## src/rtl/inst_loader_pkg.sv

```systemverilog
// rtl/inst_loader_pkg.sv - shared defaults, memory access modes and loader state encoding
package inst_loader_pkg;

    localparam int DEF_ADDR_W    = 9;
    localparam int DEF_DATA_W    = 32;
    localparam int DEF_MEM_DEPTH = 512;

    // Access mode seen by the instruction memory, shared with the fetch/decode controller
    localparam logic MODE_WRITE = 1'b0;
    localparam logic MODE_READ  = 1'b1;

    typedef enum logic [2:0] {
        ST_IDLE  = 3'd0,
        ST_LOAD  = 3'd1,
        ST_FLUSH = 3'd2,
        ST_RUN   = 3'd3,
        ST_ERR   = 3'd4
    } load_state_t;

endpackage

```

## src/rtl/inst_loader_if.sv

```systemverilog
// rtl/inst_loader_if.sv - program word stream (valid/ready/last) between source and loader
interface inst_loader_if #(
    parameter int DATA_W = 32
) ();

    logic              in_valid;
    logic              in_ready;
    logic              in_last;
    logic [DATA_W-1:0] in_data;

    modport master (output in_valid, output in_data, output in_last, input in_ready);
    modport slave  (input in_valid, input in_data, input in_last, output in_ready);

endinterface

```

## src/rtl/inst_loader_checksum.sv

```systemverilog
// rtl/inst_loader_checksum.sv - image checksum accumulator, compiled only with LOADER_CHECKSUM_EN
`ifdef LOADER_CHECKSUM_EN
module load_checksum #(
    parameter int DATA_W = 32
) (
    input  logic              clk,
    input  logic              rst,
    input  logic              clear,
    input  logic [DATA_W-1:0] exp_in,
    input  logic              add_en,
    input  logic [DATA_W-1:0] add_data,
    output logic              match
);

    logic [DATA_W-1:0] sum;
    logic [DATA_W-1:0] exp_q;

    // Clear and capture the expected sum at start, then wrap-around add every accepted word
    always_ff @(posedge clk or posedge rst) begin
        if (rst) begin
            sum   <= '0;
            exp_q <= '0;
        end else if (clear) begin
            sum   <= '0;
            exp_q <= exp_in;
        end else if (add_en) begin
            sum   <= sum + add_data;
        end
    end

    assign match = (sum == exp_q);

endmodule
`endif

```

## src/rtl/inst_loader.sv

```systemverilog
// rtl/inst_loader.sv - streams a program image into instruction memory, gates core_en; option LOADER_CHECKSUM_EN
module inst_loader
    import inst_loader_pkg::*;
#(
    parameter int ADDR_W    = DEF_ADDR_W,
    parameter int DATA_W    = DEF_DATA_W,
    parameter int MEM_DEPTH = DEF_MEM_DEPTH
) (
    input  logic              clk,
    input  logic              rst,
    input  logic              start,
    input  logic [ADDR_W-1:0] base_addr,
    inst_loader_if.slave      ld,
    output logic              mem_w_en,
    output logic              mem_mode,
    output logic [ADDR_W-1:0] mem_addr,
    output logic [DATA_W-1:0] mem_datain,
    output logic              core_en,
    output logic              busy,
    output logic              err,
    output logic [ADDR_W:0]   word_count
`ifdef LOADER_CHECKSUM_EN
    ,
    input  logic [DATA_W-1:0] exp_sum,
    output logic              sum_ok
`endif
);

    load_state_t       state;
    load_state_t       next_state;
    logic [ADDR_W-1:0] wr_addr;
    logic              accept;
    logic              start_ok;
    logic              base_bad;
    logic              at_top;
    logic              sum_match;

    // start is only honoured outside an active load
    assign start_ok = start && (state == ST_IDLE || state == ST_RUN || state == ST_ERR);
    assign accept   = ld.in_valid && (state == ST_LOAD);
    assign base_bad = {1'b0, base_addr} >= (ADDR_W+1)'(MEM_DEPTH);
    assign at_top   = {1'b0, wr_addr} == (ADDR_W+1)'(MEM_DEPTH - 1);

    assign ld.in_ready = (state == ST_LOAD);
    assign core_en     = (state == ST_RUN);
    assign busy        = (state == ST_LOAD) || (state == ST_FLUSH);
    assign err         = (state == ST_ERR);

`ifdef LOADER_CHECKSUM_EN
    load_checksum #(.DATA_W(DATA_W)) u_checksum (
        .clk      (clk),
        .rst      (rst),
        .clear    (start_ok),
        .exp_in   (exp_sum),
        .add_en   (accept),
        .add_data (ld.in_data),
        .match    (sum_match)
    );
    assign sum_ok = (state == ST_RUN) && sum_match;
`else
    assign sum_match = 1'b1;
`endif

    // State register
    always_ff @(posedge clk or posedge rst) begin
        if (rst) begin
            state <= ST_IDLE;
        end else begin
            state <= next_state;
        end
    end

    // Next-state: load until last word or the top address, flush the final write, then run
    always_comb begin
        next_state = state;
        case (state)
            ST_IDLE, ST_RUN, ST_ERR: begin
                if (start_ok) begin
                    next_state = base_bad ? ST_ERR : ST_LOAD;
                end
            end
            ST_LOAD: begin
                if (accept) begin
                    if (ld.in_last) begin
                        next_state = ST_FLUSH;
                    end else if (at_top) begin
                        next_state = ST_ERR;
                    end
                end
            end
            ST_FLUSH: begin
                next_state = sum_match ? ST_RUN : ST_ERR;
            end
            default: begin
                next_state = ST_IDLE;
            end
        endcase
    end

    // Write port is registered one cycle behind the accept; address and count track the image
    always_ff @(posedge clk or posedge rst) begin
        if (rst) begin
            mem_w_en   <= 1'b0;
            mem_mode   <= MODE_READ;
            mem_addr   <= '0;
            mem_datain <= '0;
            wr_addr    <= '0;
            word_count <= '0;
        end else begin
            mem_w_en <= accept;
            mem_mode <= accept ? MODE_WRITE : MODE_READ;
            if (start_ok) begin
                wr_addr    <= base_addr;
                word_count <= '0;
            end else if (accept) begin
                mem_addr   <= wr_addr;
                mem_datain <= ld.in_data;
                wr_addr    <= wr_addr + (ADDR_W)'(1);
                word_count <= word_count + (ADDR_W+1)'(1);
            end
        end
    end

endmodule

```

## src/flat_wrapper.sv

```systemverilog
// flat-port wrapper written by rule: the top's interface ports become plain ports
module inst_loader_flat import inst_loader_pkg::*;
#(
    parameter int ADDR_W    = DEF_ADDR_W,
    parameter int DATA_W    = DEF_DATA_W,
    parameter int MEM_DEPTH = DEF_MEM_DEPTH
)
  (clk, rst, start, base_addr, mem_w_en, mem_mode, mem_addr, mem_datain, core_en, busy, err, word_count, ld_in_valid, ld_in_data, ld_in_last, ld_in_ready);
  inst_loader_if #(.DATA_W(DATA_W)) ld_i ();
  input  logic clk;
  input  logic rst;
  input  logic start;
  input  logic [ADDR_W-1:0] base_addr;
  output logic mem_w_en;
  output logic mem_mode;
  output logic [ADDR_W-1:0] mem_addr;
  output logic [DATA_W-1:0] mem_datain;
  output logic core_en;
  output logic busy;
  output logic err;
  output logic [ADDR_W:0] word_count;
  input wire logic [$bits(ld_i.in_valid)-1:0] ld_in_valid;
  input wire logic [$bits(ld_i.in_data)-1:0] ld_in_data;
  input wire logic [$bits(ld_i.in_last)-1:0] ld_in_last;
  output wire logic [$bits(ld_i.in_ready)-1:0] ld_in_ready;
  assign ld_i.in_valid = ld_in_valid;
  assign ld_i.in_data = ld_in_data;
  assign ld_i.in_last = ld_in_last;
  assign ld_in_ready = ld_i.in_ready;
  inst_loader #(.ADDR_W(ADDR_W), .DATA_W(DATA_W), .MEM_DEPTH(MEM_DEPTH)) u_core (.clk(clk), .rst(rst), .start(start), .base_addr(base_addr), .ld(ld_i), .mem_w_en(mem_w_en), .mem_mode(mem_mode), .mem_addr(mem_addr), .mem_datain(mem_datain), .core_en(core_en), .busy(busy), .err(err), .word_count(word_count));
endmodule
```

## config.mk

```make
export PLATFORM = asap7
export DESIGN_NAME = inst_loader_flat
export DESIGN_NICKNAME = d
export VERILOG_FILES = /design/src/rtl/inst_loader_pkg.sv /design/src/rtl/inst_loader_if.sv /design/src/rtl/inst_loader_checksum.sv /design/src/rtl/inst_loader.sv /design/src/flat_wrapper.sv
export SDC_FILE = /design/constraint.sdc
export NUM_CORES = 1
export LEC_CHECK = 0
export BUFFER_PORTS_ARGS = -buffer_cell BUFx4_ASAP7_75t_R
export CAP_MARGIN = 20
export CELL_PAD_IN_SITES_DETAIL_PLACEMENT = 1
export CELL_PAD_IN_SITES_GLOBAL_PLACEMENT = 1
export CORE_ASPECT_RATIO = 1.2
export CORE_UTILIZATION = 30
export CORNER = TC
export CTS_BUF_LIST = BUFx16f_ASAP7_75t_R
export DETAILED_ROUTE_END_ITERATION = 6
export PLACE_DENSITY = 0.71
export SETUP_SLACK_MARGIN = 50.0
export SYNTH_ARGS = -nofsm -noshare
export SYNTH_HDL_FRONTEND = slang
export SYNTH_SLANG_ARGS = --single-unit
```

## constraint.sdc

```tcl
# times in ps, capacitances in fF
create_clock -name clk -period 610 [get_ports clk]
set_input_delay 122 -clock clk [delete_from_list [all_inputs] [get_ports clk]]
set_output_delay 122 -clock clk [all_outputs]
set_load 0.5 [all_outputs]
```

* Word level (Yosys, flattened, before mapping)
Index checks and enable logic that the tools add are counted.
** Operators by class
- Add/sub/neg operators :: 2
- Eq/ne operators :: 8
- Mux-type cells :: 10
- Bitwise logic cells :: 1
- Reductions and logical operators :: 10
** Operators by type and width (count)
- 2-to-1 mux 10 bit :: 2
- 2-to-1 mux 9 bit :: 2
- 2-to-1 mux 3 bit :: 4
- adder 10 x 1 -> 10 bit, second input constant :: 1
- adder 9 x 1 -> 9 bit, second input constant :: 1
- == test 9 bit, second input constant :: 1
- one-hot mux 3 bit (3 select lines) :: 1
- == test 3 x 2 -> 1 bit, second input constant :: 2
- != test 2 x 1 -> 1 bit, second input constant :: 2
- == test 3 x 1 -> 1 bit, second input constant :: 1
- == test 3 bit, second input constant :: 1
- zero test 3 bit :: 1
- logical OR 1 bit :: 3
- != test 3 x 2 -> 1 bit, second input constant :: 1
- AND reduction 3 bit :: 1
- OR reduction 3 bit :: 1
- logical AND 1 bit :: 2
- AND reduction 2 bit :: 1
- nonzero test 2 bit :: 1
- 2-to-1 mux 1 bit :: 1
- NOT 1 bit :: 1
** Word-level totals
- Bits in registers :: 65
- Input port bits :: 46
- Output and inout bits :: 57
- Logic and storage cells :: 38

* Longest topological paths before layout
Gate-level depths: netlist (run 1).
- Depth in word-level cells :: 6
- Mapped depth :: 8
- Mapped depth without buffers :: 5

* Worst setup path after synthesis (run 1)
OpenSTA, ideal clock, no wires.
- Path kind :: input to register
- Start point :: input port ld_in_valid
- End point :: register u_core.mem_addr[1]
- Arrival time :: 263.6 ps
- Required time :: 591.2 ps
- Path slack :: 327.6 ps
- Stages :: 6
- Path buffers :: 2
- Cells stage by stage :: AND2x4 -> AND3x4 -> BUFx3 -> BUFx3 -> NAND2x1 -> OA21x2
** Between the ends
- Word-level cells in the longest chain between the ends :: 2
** RTL lines
- start, declared :: line flat_wrapper.sv:22 : input wire logic [$bits(ld_i.in_valid)-1:0] ld_in_valid;
- logical AND 1 bit :: line inst_loader.sv:40 : assign accept = ld.in_valid && (state == ST_LOAD);
- AND reduction 2 bit (no line)
- end signal, assigned :: line inst_loader.sv:116 : mem_addr <= wr_addr;
- end, declared :: line inst_loader.sv:16 : output logic [ADDR_W-1:0] mem_addr,
No other way between the ends.
A chain may end at the register's enable or synchronous reset.

* Worst setup path in the final report (run 1)
- Start point :: register u_core.state[0]
- End point :: register u_core.wr_addr[4]
** Between the ends
- Word-level cells in the longest chain between the ends :: 5
** RTL lines
- start, declared :: line inst_loader.sv:29 : load_state_t state;
- start signal, assigned :: line inst_loader.sv:69 : state <= next_state;
- == test 3 x 2 -> 1 bit / zero test 3 bit (equally long branches) :: line inst_loader.sv:39 : assign start_ok = start && (state == ST_IDLE || state == ST_RUN || state == ST_ERR);
- logical OR 1 bit (2 in series) :: line inst_loader.sv:39
- logical AND 1 bit :: line inst_loader.sv:39
- 2-to-1 mux 9 bit / nonzero test 2 bit (equally long branches)
- end signal, assigned :: line inst_loader.sv:113 : wr_addr <= base_addr;
- end signal, assigned :: line inst_loader.sv:118 : wr_addr <= wr_addr + (ADDR_W)'(1);
- end, declared :: line inst_loader.sv:31 : logic [ADDR_W-1:0] wr_addr;
Several ways; a longest one is shown, not always the timed one.

==> flow_results.org, run 1 <==
** Finish
- Antenna diode count :: 0
- In the layout the commonest cells are 102 x BUFx4, 67 x INVx1, 65 x DFFASRHQNx1, 65 x TIEHIx1, 46 x OA21x2.
- Layout cell share with drive strength beyond 1 :: 45.61%
- Leaving out fill and tap cells, the most frequent cell in the layout is BUFx4.
- The final layout contains 554 nets.
- At the end of the flow the core is filled with cells to 41.33%.
- Layout Area Growth over Synthesis :: 36.37%

** Place
- At the placement stage, the worst setup path has a slack of 191.8 ps.
- I/O Buffers :: 102
- After legalization and detailed placement, the total HPWL measured 856.8 µm.
- Final estimated routing congestion in global placement :: 0.5573

** Timing
- Final sum of negative setup slack :: 0 ps
- Derived from the worst setup path, the maximum achievable clock frequency is about 2300 MHz.
- Setup repair after global routing left no endpoint under its margin.
- Slew margin rel. :: 56.30%
- Setup violations remaining at the end of the flow were counted as 0.
- Worst clock skew :: 2.906 ps
- The final-report hold violation count is 0.
- The number of pins exceeding their max-slew limit in the final report came to 0.
- After layout, the worst setup slack is 178.8 ps.
- Worst hold slack after final layout :: ~70 ps
- Minimum clock period :: 431.2 ps
- Worst slew pin tran :: roughly 140 ps
- Period utilisation layout :: 70.69%

** Synth
- Synthesis inferred 65 register bits.
- For this run, the number of Yosys warnings is 1.
- After synthesis, the share of flip-flops with an asynchronous set or reset is 100.0%.
- The synthesized netlist occupies a cell area of 49.86 µm².
- The netlist uses 34 different library cells.
- Sequential-to-total area share from yosys stat :: between 40% and 50%
- Avg Cell Area, Syn :: 0.1437 µm²
- Predominant post-synthesis flop cell :: DFFASRHQNx1
- Synthesis produced a netlist whose cell count is 347.

** Clocking
- Hold repair after CTS inserted 0 buffers.
- Clock buffers created by TritonCTS :: 9
- Clock latency at the later pin of the worst-skew pair :: 47 ps
- Post-CTS setup buffers :: 0
- Once the clock tree was built, the resizer swapped 0 gates to a different size.
- Number of sinks handled by clock tree synthesis :: 65
- Maximum count of clock buffers along a single path :: 2
- Clock root buffer :: BUFx16f
- Clock transition time at the flip-flop clock pins of the worst setup and hold paths :: ~9.8 ps
- Number of H-tree levels :: 3
- CTS tree :: done

** Floorplan
- After floorplanning, the core was divided into 52 placement rows.
- Pin placement for this block handled ~100 I/O pins.
- The die covers 222.0 µm².
- Vertical extent of the die :: roughly 16 µm
- The initial utilization of the core area, before any placement, comes to 30.31%.
- The die is ~14 µm wide.
- The core region is 164.5 µm².

** Critical path
- Type of the worst setup path :: reg -> reg
- STA classifies the critical path endpoint as a register.
- Worst flop-to-flop path endpoint :: u_core.wr_addr[4]$_DFFE_PP0P_
- The worst setup path is launched from a register.
- STA puts the critical path data arrival time at 470 ps.
- For the worst setup path, the data required time is 649 ps.
- Of all nets on the critical path, the largest fanout is 58.
- Across all register-to-register paths, the minimum setup slack is 179 ps.
- In this run the critical register-to-register path is launched from u_core.state[0]$_DFFE_PP0P_.
- The worst register-to-register path has a depth of 5.

** Min path
- The path with the worst hold slack has its endpoint at u_core.mem_datain[15]$_DFFE_PP0P_.
- In this run the worst hold path is classified as reg -> reg.
- Along the worst hold path, the cell count comes to 2.
- Hold Path Origin :: u_core.mem_datain[15]$_DFFE_PP0P_

** Global routing
- M3 demand-to-capacity share in global routing :: 12.73%
- In the global route stage, M2 resource usage came out at about 14%.
- Summed over all layers, the global routing overflow is 0.
- Largest net degree at the start of global routing :: 59
- M4 Resource Use GR :: 2.190%
- Busiest layer in global routing :: M2
- The first global-routing pass estimated between 1.5 and 2 mm of wire.
- Number of global-route vias before repair :: about 3600
- Overall global routing resource usage :: approximately 6.5%

** Route
- The detailed router finished its first iteration with 73 violations.
- For this run, design rule violations remaining after detail routing come to 0.
- Wires add up to 1.156 mm.
- Post-detailed-route count of antenna-violating nets :: 0
- Post-DR wirelength/cell :: 1.874 µm
- The first detailed-routing pass ran for 2 iterations.
- Dividing the detail-routed via count by the number of cells gives 5.984.
- Detailed routing inserted a total of 3692 vias.

** Outcome
- The flow ran to the end, and the final reports show no timing, DRC or antenna violations.

** Power and ir drop
- Static Leak :: 0.05161 µW
- Power per Cell Area :: 10690 nW/µm²
- IR Drop Worst-Case VDD :: between 2 and 2.5 mV

** Job
- Max-cap check violation count :: 0
==> state kept, by name, summed over array words and instances, names as in the netlist <==
signal and count:
u_core.mem_w_en 1, u_core.mem_addr 9, u_core.state 3, u_core.mem_mode 1, u_core.wr_addr 9, u_core.mem_datain 32
u_core.word_count 10
==> critical path, stage by stage, from the launching register on <==
cell and delay (ps):
DFFASRHQNx1 96, INVx1 66, AND3x4 83, INVx3 69
AO33x2 58, AO221x1 29
==> cells by family after synthesis <==
group	Yosys count	share of synthesized area (%)
AOI/OAI and AO/OA	74	17.75
xor gates and xnor gates	6	1.930
buffers and inverters	87	9.240
DFF	65	49.42
other	1	0.08772
and+or+nand+nor	114	21.58
==> final cells by class <==
type,instances,area (µm²)
multi-input cells,194,20.57
tie cells,65,2.843
inverters,70,3.135
repair buffers,103,10.50
well taps,104,3.033
flip-flops and latches,65,24.64
clock inverters,7,0.3937
clock buffers,9,2.887
fillers,1033,96.52
==> Yosys cell counts, drive strengths merged (2+ instances only) <==
cell       count  area share, %
AND2           9            1.7
AND3          13            2.5
AND4           7            1.4
AO21           9            1.6
AO221          2           0.58
AO31           7            3.3
BUF           17            3.0
DFFASRHQN     65             49
INV           70            6.3
NAND2         13            2.3
NOR2           6            1.1
NOR3           2           0.64
OA21          46            9.4
OA211          3           0.70
OAI21          2           0.47
OR2           36            6.3
OR3            9            1.6
OR4           13            2.7
OR5            5            1.2
XNOR2          3           0.96
XOR2           3           0.96
==> how the worst max path moves through the flow <==
stage | from | endpoint | slack, ps | depth (start not counted)
floorplan | rst | u_core.mem_mode$_DFF_PP1_ | 239 | 1
global placement | u_core.state[0]$_DFFE_PP0P_ | u_core.wr_addr[4]$_DFFE_PP0P_ | 199 | 5
detailed placement | u_core.state[0]$_DFFE_PP0P_ | u_core.wr_addr[4]$_DFFE_PP0P_ | 192 | 5
CTS | u_core.state[0]$_DFFE_PP0P_ | u_core.wr_addr[4]$_DFFE_PP0P_ | 189 | 5
global route | u_core.state[0]$_DFFE_PP0P_ | u_core.wr_addr[4]$_DFFE_PP0P_ | 167 | 5
finish | u_core.state[0]$_DFFE_PP0P_ | u_core.wr_addr[4]$_DFFE_PP0P_ | 179 | 5
==> stage by stage <==
step	instance area [µm²]	instances	total power (µW)
finish	68.00	617	726.7
global route	68.00	617	755.4
CTS	68.00	617	733.6
detailed placement	64.72	601	571.3
global placement	64.72	601	567.3
floorplan	52.66	411	468.9
==> report_power, final <==
part | switching [µW] | leakage, µW | internal [µW] | total, µW
sequential | 37.0 | 0.0117 | 204 | 241
clock | 56.5 | 0.00494 | 103 | 160
combinational | 131 | 0.0350 | 196 | 326
==> routing by layer <==
layer  vias to the layer above  wire length [µm]
M6                           0                 0
M7                           -                 0
M3                         180               551
M4                          56                86
M5                           0                65
M1                        1392                 -
M2                        2064               453
(Power assumes the default switching activity.)
==> inputs of run 2 (changes only) <==
--- a/config.mk
+++ b/config.mk
@@ -5,6 +5,7 @@
 export SDC_FILE = /design/constraint.sdc
 export NUM_CORES = 1
 export LEC_CHECK = 0
+export ABC_AREA = 1
 export BUFFER_PORTS_ARGS = -buffer_cell BUFx4_ASAP7_75t_R
 export CAP_MARGIN = 20
 export CELL_PAD_IN_SITES_DETAIL_PLACEMENT = 1
@@ -14,7 +15,7 @@
 export CORNER = TC
 export CTS_BUF_LIST = BUFx16f_ASAP7_75t_R
 export DETAILED_ROUTE_END_ITERATION = 6
-export PLACE_DENSITY = 0.71
+export PLACE_DENSITY = 0.73
 export SETUP_SLACK_MARGIN = 50.0
 export SYNTH_ARGS = -nofsm -noshare
 export SYNTH_HDL_FRONTEND = slang
==> constraint.sdc (replaced) <==
# times in ps, capacitances in fF
create_clock -name clk -period 350 [get_ports clk]
set_input_delay 70 -clock clk [delete_from_list [all_inputs] [get_ports clk]]
set_output_delay 70 -clock clk [all_outputs]
set_load 0.5 [all_outputs]
==> run 2 against run 1 <==
Against the previous run:
- worst hold slack worse by 20 ps
- clock-buffer cell count stayed put
- clock skew barely moved
- cell count is 2.6% higher
- synthesized area decreased by 0.18%
- global-route usage is 0.35 points lower
- utilization up 1.5 points
- via count is 6.0% lower
- flip-flop and latch count is the same
- synthesized cell count up 1.7%
- critical path type is now reg -> out
- highest routed layer unchanged
==> flow_results.org, run 2 <==
** Route
- Total iterations of the first detailed-routing run :: 2 (unchanged)
- The total number of vias was 3469 (-6.0%).
- Post-detailed-route count of antenna-violating nets :: 0 (unchanged)
- M4 routed wirelength :: 76 µm (-12%)
- DR WL M3 :: 519 µm (-5.8%)
- Number of DRC violations after detailed routing :: 0 (unchanged)
- Post-DR wirelength/cell :: 1.675 µm (-11%)
- Wirelength, routed :: 1.060 mm (-8.3%)
- The via density per instance is 5.480 (-8.4%).
- The detailed-routing wirelength on M2 came to 401 µm (-11%).
- The first-iteration detailed-routing DRC count is 55 (-25%).

** Synth
- For this run, the leading register cell type out of synthesis is DFFASRHQNx1.
- By instance count, the leading cell after synthesis is INVx1.
- Cell accounting for the most synthesized area :: DFFASRHQNx1
- Synth top area cells :: DFFASRHQNx1 50%, NOR2x1 11%, AO21x1 7.2%, INVx1 5.8%, NAND2x1 5.4%
- The share of Yosys cell area claimed by the top area cell type is 49.50% (+0.087 points).
- Number of unique standard cell types used by synthesis :: 27 (-21%)
- Sequential-to-total area share from yosys stat :: 49.50% (+0.087 points)
- The flip-flop and latch count after synthesis came to 65 (unchanged).
- The share of flip-flops with an asynchronous set or reset is 100.0% (unchanged).
- Sorting the synthesized cells by how often they occur yields 66 x INVx1, 65 x DFFASRHQNx1, 60 x NOR2x1.
- The count of synthesis-stage warnings from yosys is 1 (unchanged).
- The synthesized cell area was 49.78 µm² (-0.18%).
- Synthesized netlist cell count :: 353 (+1.7%)
- The mean instance size in the synthesized netlist came to 0.1410 µm² (-1.9%).

** Critical path
- Largest stage delay, worst path :: 71 ps (-24 ps)
- Tracing the worst setup path back leads to its startpoint at u_core.state[2]$_DFFE_PP0P_.
- The critical path data arrival time was 223 ps (-248 ps).
- Cell-by-cell trace of the critical path :: NAND2x2, NOR2x2, AO21x1, BUFx4
- The worst-path maximum fanout was 6 (-90%).
- The data required time at the worst endpoint was 280 ps (-369 ps).
- Worst flop-to-flop path endpoint :: u_core.mem_datain[21]$_DFFE_PP0P_
- Critical R2R Launch :: u_core.state[2]$_DFFE_PP0P_
- Critical Path End Type :: output port
- Nature of the critical path startpoint :: register
- Worst path slowest cell :: DFFASRHQNx1
- FF-to-FF setup slack :: 62 ps (-117 ps)
- Number of cells on the worst reg-to-reg path :: 5 (unchanged)
- Type of the worst setup path :: reg -> out

** Floorplan
- Starting density of the core :: 30.85% (+0.54 points)
- The die width came to 13.76 µm (about the same).
- Floorplan die area :: 221.6 µm² (-0.16%)
- The number of placed I/O pins came to 103 (unchanged).
- Floorplan Core Area :: 161.4 µm² (-1.9%)
- Number of placement rows :: 51 (-1.9%)
- The height of the die came to 16.11 µm (about the same).

** Timing
- The final setup skew came to 2.871 ps (-0.03456 ps).
- The number of setup violations in the final report was 0 (unchanged).
- Final Hold Viols :: 0 (unchanged)
- Upper clock frequency limit :: 3418 MHz
- The worst path needs about 300 ps of the cycle, external delays included.
- Worst slew pin tran :: 141.7 ps (+1.809 ps)
- The worst slew slack as a fraction of its limit came to 55.73% (-0.57 points).
- Setup repair after global routing missed its margin :: false
- The worst setup slack after layout was 57.40 ps (-121.4 ps).
- Max Transition Viols Final :: 0 (unchanged)
- Period utilisation layout :: 83.60%
- Final sum of negative setup slack :: 0 ps (unchanged)
- The final hold slack is 51.79 ps (-20.17 ps).

** Global routing
- The via count of the first global-routing pass came to 3597 (-1.3%).
- Overall global routing resource usage :: 6.141% (-0.35 points)
- The total global routing overflow is 0 (unchanged).
- Wire length of the first global-routing pass :: 1.741 mm (-4.9%)
- The maximum number of pins on one net before global-route repair is 51 (-14%).

** Clocking
- The buffer depth of the longest clock path came to 2 (unchanged).
- The CTS buffer count is 9 (unchanged).
- TritonCTS built the clock tree.
- Number of sinks handled by clock tree synthesis :: 65 (unchanged)
- The hold buffer count at CTS is 0 (unchanged).
- Number of H-tree levels :: 3 (unchanged)
- CTS placed an instance of BUFx16f at the clock tree root.
- The post-CTS clock slew at the launch and capture registers of the worst setup and hold paths is 10 ps (about the same).
- Clock latency at the later pin of the worst-skew pair :: 46 ps (about the same)

** Finish
- The number of diodes was 0 (unchanged).
- Leaving out fill and tap cells, the most frequent cell in the layout is BUFx4.
- More flip-flops sit in one register than any other, and that register is u_core.mem_datain.
- In the layout the commonest cells are 102 x BUFx4, 65 x INVx1, 65 x DFFASRHQNx1, 65 x TIEHIx1, 60 x NOR2x1.
- Layout Area Growth over Synthesis :: 38.69%
- Max FFs per register :: 32 (unchanged)
- Layout cell share with drive strength beyond 1 :: 28.06% (-18 points)
- The total of fill cells in the finished design came to 1025 (-0.77%).
- The net count reported at finish is 574 (+3.6%).
- The largest registers in the layout are u_core.mem_datain x32, u_core.word_count x10.

** Power and ir drop
- IR Drop Worst-Case VDD :: 3.565 mV (+74%)
- The power per unit of standard cell area was 18130 nW/µm² (+70%).
- The clock share of power is 22.0% (about the same).
- Internal Pwr Total :: 815.7 µW (+62%)
- Static Leak :: 0.04922 µW (-4.6%)
- Switching fraction of total power :: 34.82% (+4.0 points)
- Reg power frac :: 32.9% (-0.2 points)
- Net switching power :: 435.8 µW (+94%)
- Power share of the combinational group :: 45.1% (+0.2 points)

** Place
- The count of input and output buffers was 102 (unchanged).
- The worst slack after detailed placement is 47.27 ps (-144.5 ps).
- The weighted congestion at the end of routability-driven global placement was 0.5196 (-6.8%).
- DP Wirelength :: 817.6 µm (-4.6%)

** Min path
- WHS Endpoint :: u_core.wr_addr[2]$_DFFE_PP0P_
- The hold path depth came to 3 (+1).
- Hold Path Origin :: base_addr[2]
- In this run the worst hold path is classified as in -> reg.

** Outcome
- The run finished with clean final reports.

** Job
- The number of max-cap violations is 0 (unchanged).
run 2: kinds of logic (layout without fill, tap and decap cells):
group / after synthesis / after routing / synth area share, %
other: 1 / 65 / 0.08787
DFF: 65 / 65 / 49.50
and+or+nand+nor: 124 / 124 / 24.25
AOI/OAI and AO/OA: 80 / 80 / 16.40
buffers and inverters: 79 / 193 / 8.465
xor gates and xnor gates: 4 / 4 / 1.289
run 2: worst max-delay path, delay by kind of cell (launching register included):
| kind | cells | cell delay (ps) |
|---|---|---|
| flops | 1 | 71 |
| simple gates | 2 | 52 |
| compound gates | 1 | 27 |
| buf+inv | 1 | 25 |
run 2: area by class of cell:
type	instances	area, µm²	share of cell area, %
multi-input combinational	208	20.88	30.24
clock buffer	9	2.887	4.182
timing repair buffer	112	11.52	16.68
sequential	65	24.64	35.69
clock inverter	5	0.3208	0.4646
tap	102	2.974	4.308
tie	65	2.843	4.118
inverter	67	2.974	4.308
run 2: repair_timing:
item | CTS | global route
endpoints found under the setup margin | 3 | 5
setup buffers | 3 | 1
resized for setup | 1 | 1
pin swaps | 0 | 1
run 2: per-stage QoR:
stage | cells | cell area (µm²) | utilization, % | power, µW
final | 633 | 69.04 | 42.78 | 1252
after global routing | 633 | 69.04 | 42.78 | 1307
after CTS | 632 | 68.92 | 42.71 | 1263
after detailed placement | 615 | 65.42 | 40.54 | 974.6
after global placement | 615 | 65.42 | 40.54 | 965.9
after floorplan | 417 | 52.59 | - | 787.7
run 2: per-layer routing:
layer | global-route usage [%] | vias to the layer above | part of all wire, %
M6 | 0 | 0 | 0
M4 | 1.872 | 57 | 7.2
M1 | - | 1368 | -
M3 | 12.30 | 164 | 49
M2 | 12.79 | 1880 | 38
M7 | 0 | - | 0
M5 | 3.207 | 0 | 5.9
run 2: power by group through the flow:
stage                     Combinational, µW  Sequential, µW  Clock, µW
after floorplan                         377             410          0
after global placement                  548             418          0
after detailed placement                554             421          0
after CTS                               568             413        282
after global routing                    598             419        290
final                                   564             412        276
run 2: worst max path at each step:
stage | end | slack [ps] | cells past startpoint
after floorplan | u_core.word_count[8]$_DFFE_PP0P_ | 83 | 6
final | busy | 57 | 4
after global routing | busy | 50 | 4
after detailed placement | u_core.wr_addr[7]$_DFFE_PP0P_ | 47 | 6
after CTS | busy | 51 | 4
after global placement | u_core.wr_addr[7]$_DFFE_PP0P_ | 49 | 6
